--- src/rtl/mem_access_unit_pkg.sv ---
// Shared encodings and store/alignment helpers for the memory-stage load/store unit.
package mem_access_unit_pkg;

  // Store size codes produced by the decoder (MemWrite)
  localparam logic [1:0] MW_NONE = 2'b00;
  localparam logic [1:0] MW_SB   = 2'b01;
  localparam logic [1:0] MW_SH   = 2'b10;
  localparam logic [1:0] MW_SW   = 2'b11;

  // Load size/sign codes produced by the decoder (Mask); 101-111 behave as LW
  localparam logic [2:0] LD_B  = 3'b000;
  localparam logic [2:0] LD_H  = 3'b001;
  localparam logic [2:0] LD_W  = 3'b010;
  localparam logic [2:0] LD_BU = 3'b011;
  localparam logic [2:0] LD_HU = 3'b100;

  // FSM state codes
  localparam logic [1:0] ST_IDLE = 2'b00;
  localparam logic [1:0] ST_REQ  = 2'b01;
  localparam logic [1:0] ST_RESP = 2'b10;

  // Byte write enables, big-endian: bit 3 is byte offset 0
  function automatic logic [3:0] store_we(input logic [1:0] mw, input logic [1:0] off);
    case (mw)
      MW_SB:   store_we = 4'b1000 >> off;
      MW_SH:   store_we = off[1] ? 4'b0011 : 4'b1100;
      MW_SW:   store_we = 4'b1111;
      default: store_we = 4'b0000;
    endcase
  endfunction

  // Replicate the right-justified store value across every lane it may land in
  function automatic logic [31:0] store_wdata(input logic [1:0] mw, input logic [31:0] sd);
    case (mw)
      MW_SB:   store_wdata = {4{sd[7:0]}};
      MW_SH:   store_wdata = {2{sd[15:0]}};
      MW_SW:   store_wdata = sd;
      default: store_wdata = 32'h0;
    endcase
  endfunction

  // Halfwords need an even offset, words a zero offset; bytes are always aligned
  function automatic logic is_misaligned(input logic       is_store,
                                         input logic [1:0] mw,
                                         input logic [2:0] mask,
                                         input logic [1:0] off);
    if (is_store) begin
      case (mw)
        MW_SH:   is_misaligned = off[0];
        MW_SW:   is_misaligned = (off != 2'b00);
        default: is_misaligned = 1'b0;
      endcase
    end else begin
      case (mask)
        LD_B, LD_BU: is_misaligned = 1'b0;
        LD_H, LD_HU: is_misaligned = off[0];
        default:     is_misaligned = (off != 2'b00);
      endcase
    end
  endfunction

endpackage

--- src/rtl/mem_access_unit_if.sv ---
// Pipeline request / data-memory port bundle of the load/store unit.
// slave: the load/store unit itself; master: the surrounding pipeline and memory.
interface mem_access_unit_if;
  // pipeline side
  logic        req_valid;
  logic        req_ready;
  logic [1:0]  MemWrite;
  logic [2:0]  Mask;
  logic        is_load;
  logic [31:0] addr;
  logic [31:0] store_data;
  logic        load_valid;
  logic [31:0] load_data;
  logic        misalign;
  logic        stall;
  // data-memory side
  logic        dmem_req;
  logic [3:0]  dmem_we;
  logic [29:0] dmem_addr;
  logic [31:0] dmem_wdata;
  logic        dmem_gnt;
  logic        dmem_rvalid;
  logic [31:0] dmem_rdata;

  modport slave (
    input  req_valid, MemWrite, Mask, is_load, addr, store_data,
    input  dmem_gnt, dmem_rvalid, dmem_rdata,
    output req_ready, load_valid, load_data, misalign, stall,
    output dmem_req, dmem_we, dmem_addr, dmem_wdata
  );

  modport master (
    output req_valid, MemWrite, Mask, is_load, addr, store_data,
    output dmem_gnt, dmem_rvalid, dmem_rdata,
    input  req_ready, load_valid, load_data, misalign, stall,
    input  dmem_req, dmem_we, dmem_addr, dmem_wdata
  );
endinterface

--- src/rtl/mem_access_unit_load_extract.sv ---
// Combinational load extraction: picks the addressed byte/half of a big-endian
// word and sign- or zero-extends it. Shared with any future cache read path.
module load_extract
  import mem_access_unit_pkg::*;
(
  input  logic [31:0] rdata,
  input  logic [1:0]  offset,
  input  logic [2:0]  mask,
  output logic [31:0] data
);

  logic [7:0]  byte_sel;
  logic [15:0] half_sel;

  // Select the addressed lane, then extend according to the load type
  always_comb begin
    // NOTE: every output of a combinational block gets a default first, so no path can leave it unassigned and infer a latch.
    byte_sel = rdata[31:24];
    half_sel = rdata[31:16];
    data     = rdata;
    case (offset)
      2'd0:    byte_sel = rdata[31:24];
      2'd1:    byte_sel = rdata[23:16];
      2'd2:    byte_sel = rdata[15:8];
      default: byte_sel = rdata[7:0];
    endcase
    case (offset)
      2'd0:    half_sel = rdata[31:16];
      2'd1:    half_sel = rdata[23:8];
      default: half_sel = rdata[15:0];
    endcase
    case (mask)
      LD_B:    data = {{24{byte_sel[7]}}, byte_sel};
      LD_BU:   data = {24'h0, byte_sel};
      LD_H:    data = {{16{half_sel[15]}}, half_sel};
      LD_HU:   data = {16'h0, half_sel};
      default: data = rdata;
    endcase
  end

endmodule

--- src/rtl/mem_access_unit.sv ---
// Memory-stage load/store unit: formats stores, checks alignment, runs the
// grant/response handshake with data memory and returns extended load data.
module mem_access_unit
  import mem_access_unit_pkg::*;
(
  input logic              clk,
  input logic              rst_n,
  mem_access_unit_if.slave bus
);

  logic [1:0]  state;
  logic        is_store_r;
  logic [2:0]  mask_r;
  logic [1:0]  off_r;
  logic [3:0]  we_r;
  logic [29:0] waddr_r;
  logic [31:0] wdata_r;
  logic        load_valid_r;
  logic [31:0] load_data_r;
  logic        misalign_r;

  logic        is_store;
  logic        is_access;
  logic        mis;
  logic [31:0] ext_data;

  // Classify the incoming request: a store wins over is_load, neither is a no-op
  always_comb begin
    is_store  = (bus.MemWrite != MW_NONE);
    is_access = is_store || bus.is_load;
    mis       = is_misaligned(is_store, bus.MemWrite, bus.Mask, bus.addr[1:0]);
  end

  load_extract u_extract (
    .rdata  (bus.dmem_rdata),
    .offset (off_r),
    .mask   (mask_r),
    .data   (ext_data)
  );

  // Access FSM with request capture, memory handshake and result registers
  always_ff @(posedge clk or negedge rst_n) begin
    if (!rst_n) begin
      state        <= ST_IDLE;
      is_store_r   <= 1'b0;
      mask_r       <= LD_B;
      off_r        <= 2'b00;
      we_r         <= 4'b0000;
      waddr_r      <= 30'h0;
      wdata_r      <= 32'h0;
      load_valid_r <= 1'b0;
      load_data_r  <= 32'h0;
      misalign_r   <= 1'b0;
    end else begin
      // NOTE: non-blocking assignments make every register here update from pre-edge values, independent of statement order.
      load_valid_r <= 1'b0;
      misalign_r   <= 1'b0;
      case (state)
        ST_IDLE: begin
          if (bus.req_valid && is_access) begin
            if (mis) begin
              misalign_r <= 1'b1;
            end else begin
              state      <= ST_REQ;
              is_store_r <= is_store;
              mask_r     <= bus.Mask;
              off_r      <= bus.addr[1:0];
              waddr_r    <= bus.addr[31:2];
              we_r       <= store_we(bus.MemWrite, bus.addr[1:0]);
              wdata_r    <= store_wdata(bus.MemWrite, bus.store_data);
            end
          end
        end
        ST_REQ: begin
          if (bus.dmem_gnt) begin
            state <= is_store_r ? ST_IDLE : ST_RESP;
          end
        end
        ST_RESP: begin
          if (bus.dmem_rvalid) begin
            load_data_r  <= ext_data;
            load_valid_r <= 1'b1;
            state        <= ST_IDLE;
          end
        end
        default: state <= ST_IDLE;
      endcase
    end
  end

  assign bus.req_ready  = (state == ST_IDLE);
  assign bus.stall      = (state != ST_IDLE);
  assign bus.dmem_req   = (state == ST_REQ);
  assign bus.dmem_we    = we_r;
  assign bus.dmem_addr  = waddr_r;
  assign bus.dmem_wdata = wdata_r;
  assign bus.load_valid = load_valid_r;
  assign bus.load_data  = load_data_r;
  assign bus.misalign   = misalign_r;

endmodule

--- src/flat_wrapper.sv ---
// flat-port wrapper written by rule: the top's interface ports become plain ports
module mem_access_unit_flat import mem_access_unit_pkg::*;
  (clk, rst_n, bus_req_valid, bus_MemWrite, bus_Mask, bus_is_load, bus_addr, bus_store_data, bus_dmem_gnt, bus_dmem_rvalid, bus_dmem_rdata, bus_req_ready, bus_load_valid, bus_load_data, bus_misalign, bus_stall, bus_dmem_req, bus_dmem_we, bus_dmem_addr, bus_dmem_wdata);
  mem_access_unit_if bus_i ();
  input logic clk;
  input logic rst_n;
  input wire logic [$bits(bus_i.req_valid)-1:0] bus_req_valid;
  input wire logic [$bits(bus_i.MemWrite)-1:0] bus_MemWrite;
  input wire logic [$bits(bus_i.Mask)-1:0] bus_Mask;
  input wire logic [$bits(bus_i.is_load)-1:0] bus_is_load;
  input wire logic [$bits(bus_i.addr)-1:0] bus_addr;
  input wire logic [$bits(bus_i.store_data)-1:0] bus_store_data;
  input wire logic [$bits(bus_i.dmem_gnt)-1:0] bus_dmem_gnt;
  input wire logic [$bits(bus_i.dmem_rvalid)-1:0] bus_dmem_rvalid;
  input wire logic [$bits(bus_i.dmem_rdata)-1:0] bus_dmem_rdata;
  output wire logic [$bits(bus_i.req_ready)-1:0] bus_req_ready;
  output wire logic [$bits(bus_i.load_valid)-1:0] bus_load_valid;
  output wire logic [$bits(bus_i.load_data)-1:0] bus_load_data;
  output wire logic [$bits(bus_i.misalign)-1:0] bus_misalign;
  output wire logic [$bits(bus_i.stall)-1:0] bus_stall;
  output wire logic [$bits(bus_i.dmem_req)-1:0] bus_dmem_req;
  output wire logic [$bits(bus_i.dmem_we)-1:0] bus_dmem_we;
  output wire logic [$bits(bus_i.dmem_addr)-1:0] bus_dmem_addr;
  output wire logic [$bits(bus_i.dmem_wdata)-1:0] bus_dmem_wdata;
  assign bus_i.req_valid = bus_req_valid;
  assign bus_i.MemWrite = bus_MemWrite;
  assign bus_i.Mask = bus_Mask;
  assign bus_i.is_load = bus_is_load;
  assign bus_i.addr = bus_addr;
  assign bus_i.store_data = bus_store_data;
  assign bus_i.dmem_gnt = bus_dmem_gnt;
  assign bus_i.dmem_rvalid = bus_dmem_rvalid;
  assign bus_i.dmem_rdata = bus_dmem_rdata;
  assign bus_req_ready = bus_i.req_ready;
  assign bus_load_valid = bus_i.load_valid;
  assign bus_load_data = bus_i.load_data;
  assign bus_misalign = bus_i.misalign;
  assign bus_stall = bus_i.stall;
  assign bus_dmem_req = bus_i.dmem_req;
  assign bus_dmem_we = bus_i.dmem_we;
  assign bus_dmem_addr = bus_i.dmem_addr;
  assign bus_dmem_wdata = bus_i.dmem_wdata;
  mem_access_unit u_core (.clk(clk), .rst_n(rst_n), .bus(bus_i));
endmodule
--- config.mk ---
export PLATFORM = ihp-sg13g2
export DESIGN_NAME = mem_access_unit_flat
export DESIGN_NICKNAME = d
export VERILOG_FILES = /design/src/rtl/mem_access_unit_pkg.sv /design/src/rtl/mem_access_unit_if.sv /design/src/rtl/mem_access_unit_load_extract.sv /design/src/rtl/mem_access_unit.sv /design/src/flat_wrapper.sv
export SDC_FILE = /design/constraint.sdc
export NUM_CORES = 1
export LEC_CHECK = 0
export BUFFER_PORTS_ARGS = -buffer_cell sg13g2_buf_2
export CORE_ASPECT_RATIO = 1.1
export CORE_UTILIZATION = 41
export CTS_CLUSTER_SIZE = 6
export DETAILED_ROUTE_END_ITERATION = 12
export PLACE_DENSITY = 0.72
export SYNTH_ARGS = -nofsm -noshare
export SYNTH_HDL_FRONTEND = slang
export SYNTH_SLANG_ARGS = --single-unit
--- constraint.sdc ---
create_clock -name clk -period 1.1 [get_ports clk]
set_clock_uncertainty 0.05 [all_clocks]
set_input_delay 0.165 -clock clk [delete_from_list [all_inputs] [get_ports clk]]
set_output_delay 0.165 -clock clk [all_outputs]
set_load 0.01 [all_outputs]
# Yosys cells after proc, flatten, opt, wreduce, memory -nomap -nowiden
# Index checks and enable logic that the tools add are counted.
op_classes:
  eq_ne: 17
  n_bitwise: 1
  n_shift: 1
  reduce_logical: 14
  n_mux: 20
op_table:
  columns: ["op", "n"]
  rows:
  - ["$pmux 32 s4", 1]
  - ["$pmux 32 s3", 1]
  - ["$pmux 16 s2", 1]
  - ["$pmux 8 s3", 1]
  - ["$pmux 4 s3", 1]
  - ["$mux 2", 5]
  - ["$eq 2x2->1 const B", 4]
  - ["$eq 2x1->1 const B", 3]
  - ["$eq 3x1->1 const B", 2]
  - ["$eq 3x2->1 const B", 2]
  - ["$eq 3x3->1 const B", 2]
  - ["$logic_not 3->1", 2]
  - ["$mux 1", 6]
  - ["$ne 2x2->1 const B", 3]
  - ["$pmux 2 s3", 1]
  - ["$reduce_bool 2->1", 3]
  - ["$logic_not 2->1", 2]
  - ["$mux 4", 1]
  - ["$pmux 1 s2", 2]
  - ["$reduce_and 4->1", 1]
  - ["$reduce_or 2->1", 2]
  - ["$shr 4x2->4 const A", 1]
  - ["$reduce_and 3->1", 1]
  - ["$ne 2x1->1 const B", 1]
  - ["other kinds (4)", 4]
word_totals:
  ff_bits: 108
  elab_cells: 63
  inputBits: 107
  output_inout_bits: 103

# Depth between registers and ports, before layout
# Gate-level depths: netlist of run 1.
logic_depth:
  word_depth: 7
  ltp_mapped: 9

# Cells and area by module
# A second synthesis of run 1 with hierarchy kept.
hier_totals:
  cells_unflattened: 527
  hier_area_um2: 10958.7
by_module_without_submodules:
  columns: ["mod", "area_per_inst_um2", "n_inst", "seq_area_each_um2", "cells_per_inst"]
  rows:
  - ["mem_access_unit", 8656.5, 1, 5290.8, 319]
  - ["load_extract", 2302.2, 1, 0.0, 208]

# Least setup slack after synthesis of run 1
# No wires, ideal clock.
synth_path:
  path_kind: "reg2reg"
  start: "register u_core.state[1]"
  end: "register u_core.wdata_r[24] (netlist: u_core.bus.dmem_wdata[24])"
  stages_incl_launch_ff: 8
  period_less_slack_ns: 1.213
  slack_ns: -0.113
  setup_ns: 0.123
  arrival_time_ns: 1.040
  path_cell_list: "dfrbpq_1 or2_2 inv_1 nand3_1 a221oi_1 buf_8 buf_8 mux2_2"
synth_between:
  elab_chain_cells: 2
synth_lines:
  columns: ["item", "line", "text"]
  rows:
  - ["start, declared", "mem_access_unit.sv:11", "logic [1:0] state;"]
  - ["start signal, assigned", "mem_access_unit.sv:76", "state <= is_store_r ? ST_IDLE : ST_RESP;"]
  - ["$logic_not 2->1", null, null]
  - ["via bus_req_ready", "flat_wrapper.sv:16", "output wire logic [$bits(bus_i.req_ready)-1:0] bus_req_ready;"]
  - ["$reduce_and 3->1 (no source line)", null, null]
  - ["end signal, assigned", "mem_access_unit.sv:70", "wdata_r <= store_wdata(bus.MemWrite, bus.store_data);"]
  - ["end, declared", "mem_access_unit.sv:17", "logic [31:0] wdata_r;"]
# The timed path passes the listed nets, and every way through them passes these cells.
# A chain may end at the register's enable or synchronous reset.

# Worst setup path in the final report of run 1
layout_path:
  start: "register u_core.state[1]"
  end: "register u_core.wdata_r[26] (netlist: u_core.bus.dmem_wdata[26])"
layout_between:
  elab_chain_cells: 2
layout_lines:
  columns: ["item", "line", "text"]
  rows:
  - ["$logic_not 2->1", "mem_access_unit.sv:58", "case (state)"]
  - ["$reduce_and 3->1 (no source line)", null, null]
# No other way between the ends.

==> results of run 1 <==
## worst max-delay path by stage
stage	slack (ns)	cells after the start	to	startpoint
floorplan	-0.07	8	u_core.bus.dmem_wdata[24]	bus_MemWrite[0]
global placement	-0.27	8	u_core.bus.dmem_addr[2]	bus_MemWrite[0]
detailed placement	-0.32	10	u_core.bus.dmem_wdata[28]	bus_MemWrite[1]
CTS	-0.22	8	u_core.bus.dmem_wdata[29]	u_core.state[0]
global route	-0.34	8	u_core.bus.dmem_wdata[26]	u_core.state[1]
finish	-0.23	8	u_core.bus.dmem_wdata[26]	u_core.state[1]
## routing by layer
| layer | track usage | routed length, um | share of wire | vias up |
|---|---|---|---|---|
| Metal1 | - | - | - | 2965 |
| Metal4 | 0.000816 | 816 | 0.029 | 6 |
| Metal2 | 0.229 | 14800 | 0.53 | 2558 |
| Metal3 | 0.150 | 12400 | 0.44 | 148 |
| Metal5 | 0 | 31 | 0.0011 | - |
## cells in the final DEF (no fill, tap or decap), drive strengths merged, types with 3 or more instances in the layout
master       instances
inv                 40
a22oi               50
a21oi               54
dfrbpq             108
dlygate4sd3         47
a221oi               9
o21ai               56
nand3                9
nor2b               22
mux2                71
a21o                13
nor2                40
or2                  3
nand2b              15
buf                399
nand3b               5
nand2               49
## what timing repair did
item	CTS	global route
pin swaps	18	31
setup buffers	9	12
resized for setup	36	53
endpoints found under the hold margin	39	7
endpoints found under the setup margin	106	106
hold buffers	40	7
## where the power goes
part / switching, mW / internal [mW]
logic: 2.82 / 3.31
clock network: 1.13 / 2.30
registers: 0.672 / 7.51
total: 4.62 / 13.1
## worst register-to-register path: cells and delay by family, from the launching register on
| family | cells | stage delay [ns] |
|---|---|---|
| compound gates | 1 | 0.16 |
| buf+inv | 4 | 0.38 |
| flops | 1 | 0.18 |
| mux | 1 | 0.16 |
| simple gates | 2 | 0.26 |
## per-stage QoR
stage,setup WS [ns],hold WS [ns],std cells
2_1_floorplan,-0.0677,0.196,601
3_3_place_gp,-0.266,0.221,898
3_5_place_dp,-0.321,0.226,899
4_1_cts,-0.225,0.00121,979
5_1_grt,-0.341,0.00169,997
6_report,-0.227,0.0212,997
## final cells by class
class	instances	area share
flip-flops and latches	108	0.338
inverters	36	0.0126
multi-input cells	403	0.291
clock buffers	28	0.0529
clock inverters	4	0.00139
repair buffers	418	0.305
## flip-flops by register name, summed over array words and instances, names as in the netlist
register and count:
u_core.bus.dmem_addr 30, u_core.bus.dmem_wdata 32, u_core.bus.dmem_we 4, u_core.bus.load_data 32
u_core.bus.load_valid 1, u_core.bus.misalign 1, u_core.is_store_r 1, u_core.mask_r 3
u_core.off_r 2, u_core.state 2
## cell families (layout without fill, tap and decap cells)
logic type      count (synthesis)  count (layout)  synth area share
compound gates                182             182             0.176
xor+xnor                        1               1           0.00137
flops                         108             108             0.498
buf+inv                        90             486            0.0881
simple gates                  149             149             0.115
mux                            71              71             0.121
==> flow_summary.json, run 1 <==
{
  "clock_path_buffers": 2,
  "wl_per_cell_um": 28.1,
  "syn-instance-count": 601,
  "cp.arrival_ns": 1.46,
  "final_core_util": 0.615,
  "synth_top_area_frac": 0.498,
  "cp_max_fo": 5,
  "antenna_found_initial": 0,
  "maxCapViolCount": 0,
  "htree_levels": 4,
  "fin_nets": 1091,
  "required_ns": 1.23,
  "p_total_mw": 17.8,
  "p_leak_nw": 757,
  "tightest_slew_ns": 0.234,
  "vias": 5677,
  "ys_seq_elements": 108,
  "slowest_stage": "dfrbpq_2",
  "synthesis.area_sq_um": 10600,
  "rows": 44,
  "antenna_cells": 0,
  "ir_drop_mv": 21.5,
  "pin_count": 210,
  "ff2ff_setup_slack_ns": -0.23,
  "fin_ws_ns": -0.227,
  "timing.rr.start": "u_core.state[1]",
  "syn_area_per_cell_sq_um": 17.7,
  "yosysMostFrequentCell": "dfrbpq_1",
  "multi_input_area_sq_um": 4550,
  "synthTopCellsByCount": "108 x dfrbpq_1, 70 x mux2_1, 56 x o21ai_1",
  "setup_violations": 83,
  "drc": 0,
  "grt_pass1_vias": 5687,
  "start_util": 0.417,
  "cp_cell_sequence": "or2_2 -> inv_2 -> nand3_1 -> a221oi_1 -> buf_4 -> buf_8 -> buf_1 -> mux2_1",
  "end_kind": "flip-flop",
  "rsz0062_at_grt": "yes",
  "worst_slew_margin_rel": 0.907,
  "holdCritStartpoint": "bus_store_data[6]",
  "drtAntennaViolNets": 0,
  "yosysWarningCount": 1,
  "hp-class": "in2reg",
  "drv_fanout": 1,
  "min_path_cells": 3,
  "min_period_over_period": 1.21,
  "synth_flop_cell": "dfrbpq_1",
  "synth_cell_types": 28,
  "fillers": 1287,
  "finalSetupTns_ns": -13.35,
  "cp-start-kind": "flip-flop",
  "finalMaxSlewViolations": 0,
  "fmax_mhz": 754,
  "gp_congestion": 0.593,
  "viasPerCell": 5.69,
  "critical_path_class": "reg2reg",
  "seq_area_frac_synth": 0.498,
  "die_area_sq_um": 38400,
  "cts_buffers": 17,
  "hold_viol": 0,
  "grtUsageTotal": 0.0928,
  "status": "complete, but fails checks",
  "dr.first_iter.drc_count": 285,
  "grt_first_pass_wirelength_um": 40200,
  "root_buffer": "buf_8",
  "cp_slowest_stage_delay_ns": 0.18,
  "cts_sinks": 108,
  "path_buf_inv": 4,
  "grt_remaining_overflow": 0,
  "path_delay_family": "buffers and inverters",
  "drt-total-wl_um": 28000,
  "drt-pass1-iter-count": 5,
  "period_needed_ns": 1.33,
  "violations": "fanout limit, setup timing",
  "dp_hpwl_um": 21400,
  "drive_gt1_frac": 0.355,
  "tritoncts": "built",
  "place_area_sq_um": 13300,
  "syn_nets": 708,
  "r2r-end": "u_core.bus.dmem_wdata[26]",
  "synth_area_leader_cell": "dfrbpq_1",
  "r2r_cells": 8,
  "io_buffers": 209,
  "hold_end": "u_core.bus.dmem_wdata[6]",
  "cts.clk_slew.worst_paths_ns": 0.03,
  "fin_area_sq_um": 15700,
  "core_area_sq_um": 25500,
  "clk_latency_ns": 0.30,
  "die_y_um": 204,
  "layout-area-overhead-vs-synth_pct": 47.5,
  "regArea_sq_um": 5300,
  "num_tap_cells": 0,
  "fp.dieW_um": 189,
  "power_density_nw_per_um2": 1130,
  "yosys-top-cells-area": "dfrbpq_1 50%, mux2_1 12%, a22oi_1 5.1%",
  "grt_max_degree": 17
}
Power figures use the tool's default switching activity.
==> inputs of run 2 (changes only) <==
--- a/config.mk
+++ b/config.mk
@@ -10,6 +10,7 @@
 export CORE_UTILIZATION = 41
 export CTS_CLUSTER_SIZE = 6
 export DETAILED_ROUTE_END_ITERATION = 12
+export HOLD_SLACK_MARGIN = 0.06
 export PLACE_DENSITY = 0.72
 export SYNTH_ARGS = -nofsm -noshare
 export SYNTH_HDL_FRONTEND = slang
==> flow_summary.json, run 2 (synthesis results as in run 1) <==
{
  "most-common-layout-cells": "235 x buf_2, 104 x dfrbpq_1, 95 x buf_1, 68 x mux2_1, 57 x dlygate4sd3_1",
  "clk_latency_ns": 0.30,
  "drt-total-wl_um": 28200,
  "cp.arrival_ns": 1.46,
  "power_density_nw_per_um2": 1120,
  "wl_metal4_um": 847,
  "fin_nets": 1103,
  "fillers": 1263,
  "die_area_sq_um": 38400,
  "antenna_cells": 0,
  "status": "complete, but fails checks",
  "die_y_um": 204,
  "worst_slew_margin_rel": 0.909,
  "dp_hpwl_um": 21400,
  "routed-wl-metal3_um": 12300,
  "vias": 5669,
  "grt_remaining_overflow": 0,
  "pin_count": 210,
  "grtUsageTotal": 0.0939,
  "cp_max_fo": 5,
  "regArea_sq_um": 5300,
  "tritoncts": "built",
  "multi_input_area_sq_um": 4580,
  "cp_cell_sequence": "or2_2 -> inv_2 -> nand3_1 -> a221oi_1 -> buf_4 -> buf_8 -> buf_1 -> mux2_1",
  "hp-class": "in2reg",
  "tightest_slew_ns": 0.228,
  "instances_no_fill": 1009,
  "io_buffers": 209,
  "drc": 0,
  "start_util": 0.417,
  "grt_first_pass_wirelength_um": 40700,
  "grt_max_degree": 17,
  "min_period_over_period": 1.21,
  "num_tap_cells": 0,
  "drtAntennaViolNets": 0,
  "maxCapViolCount": 0,
  "wl_per_cell_um": 28.0,
  "dr.first_iter.drc_count": 279,
  "cts.clk_slew.worst_paths_ns": 0.03,
  "p_total_mw": 17.9,
  "path_delay_family": "buffers and inverters",
  "gp_congestion": 0.593,
  "antenna_found_initial": 0,
  "rows": 44,
  "clock_path_buffers": 2,
  "drt-pass1-iter-count": 5,
  "fin_ws_ns": -0.233,
  "hold_viol": 0,
  "layout-area-overhead-vs-synth_pct": 50.7,
  "path_buf_inv": 4,
  "rsz0062_at_grt": "yes",
  "cts_sinks": 108,
  "cts_buffers": 17,
  "slowest_stage": "buf_4",
  "fmax_mhz": 750,
  "p_leak_nw": 745,
  "drv_fanout": 1,
  "fp.dieW_um": 189,
  "viasPerCell": 5.62,
  "violations": "fanout limit, setup timing",
  "critical_path_class": "reg2reg",
  "root_buffer": "buf_8",
  "core_area_sq_um": 25500,
  "period_needed_ns": 1.33,
  "final_common_cell": "buf_2",
  "required_ns": 1.23,
  "cp-start-kind": "flip-flop",
  "wl_metal2_um": 15000,
  "htree_levels": 4,
  "cp_slowest_stage_delay_ns": 0.19,
  "finalMaxSlewViolations": 0,
  "grt_pass1_vias": 5749,
  "end_kind": "flip-flop",
  "ir_drop_mv": 21.5,
  "dp.cells": 899,
  "setup_violations": 84,
  "drive_gt1_frac": 0.360
}
## run 2: worst min-delay path, stage by stage
cell,delay [ns]
buf_2,0.07
buf_1,0.07
nand2_1,0.04
a22oi_1,0.05
## run 2: repair_timing
action                     4_1_cts  5_1_grt
pin swaps                       18       30
setup buffers                    9       14
hold endpoints to repair        58        1
hold buffers                    56        1
setup endpoints to repair      106      106
gates resized for setup         36       65
## run 2: stage by stage
stage | utilization | setup TNS [ns] | worst slack (ns) | hold slack [ns] | cell area, sq um
global route | 0.629 | -22.34 | -0.342 | 0.0652 | 16000
finish | 0.629 | -13.68 | -0.233 | 0.0792 | 16000
detailed placement | 0.523 | -21.06 | -0.321 | 0.226 | 13300
CTS | 0.602 | -14.18 | -0.225 | 0.0609 | 15300
global placement | 0.523 | -17.10 | -0.266 | 0.221 | 13300
floorplan | - | -3.01 | -0.0677 | 0.196 | 10700
## run 2: power breakdown
part | switching, mW | internal, mW
Combinational | 2.85 | 3.45
Sequential | 0.680 | 7.51
Clock | 1.14 | 2.30
## run 2: worst paths after layout
check	startpoint	to	slack [ns]	depth (start not counted)
min reg2reg	u_core.bus.load_data[1]	u_core.bus.load_data[1]	0.23	2
max in group asynchronous	rst_n	u_core.bus.dmem_wdata[5]	0.51	3
min	bus_dmem_rdata[23]	u_core.bus.load_data[23]	0.08	4
min in group asynchronous	rst_n	u_core.bus.dmem_addr[4]	0.10	1
max reg2reg	u_core.state[1]	u_core.bus.dmem_wdata[26]	-0.23	8
max	u_core.state[1]	u_core.bus.dmem_wdata[26]	-0.23	8
## run 2: final cells by class
| cell class | count | share of cell area |
|---|---|---|
| Sequential cell | 108 | 0.331 |
| Multi-Input combinational cell | 403 | 0.286 |
| Clock buffer | 28 | 0.0518 |
| Clock inverter | 4 | 0.00136 |
| Inverter | 36 | 0.0124 |
| Timing Repair Buffer | 430 | 0.317 |
## run 2: metal layers
| metal | track usage | vias to the layer above | part of all wire |
|---|---|---|---|
| Metal3 | 0.150 | 135 | 0.44 |
| Metal2 | 0.234 | 2545 | 0.53 |
| Metal5 | 0 | - | 0.00067 |
| Metal1 | - | 2987 | - |
| Metal4 | 0.00152 | 2 | 0.030 |
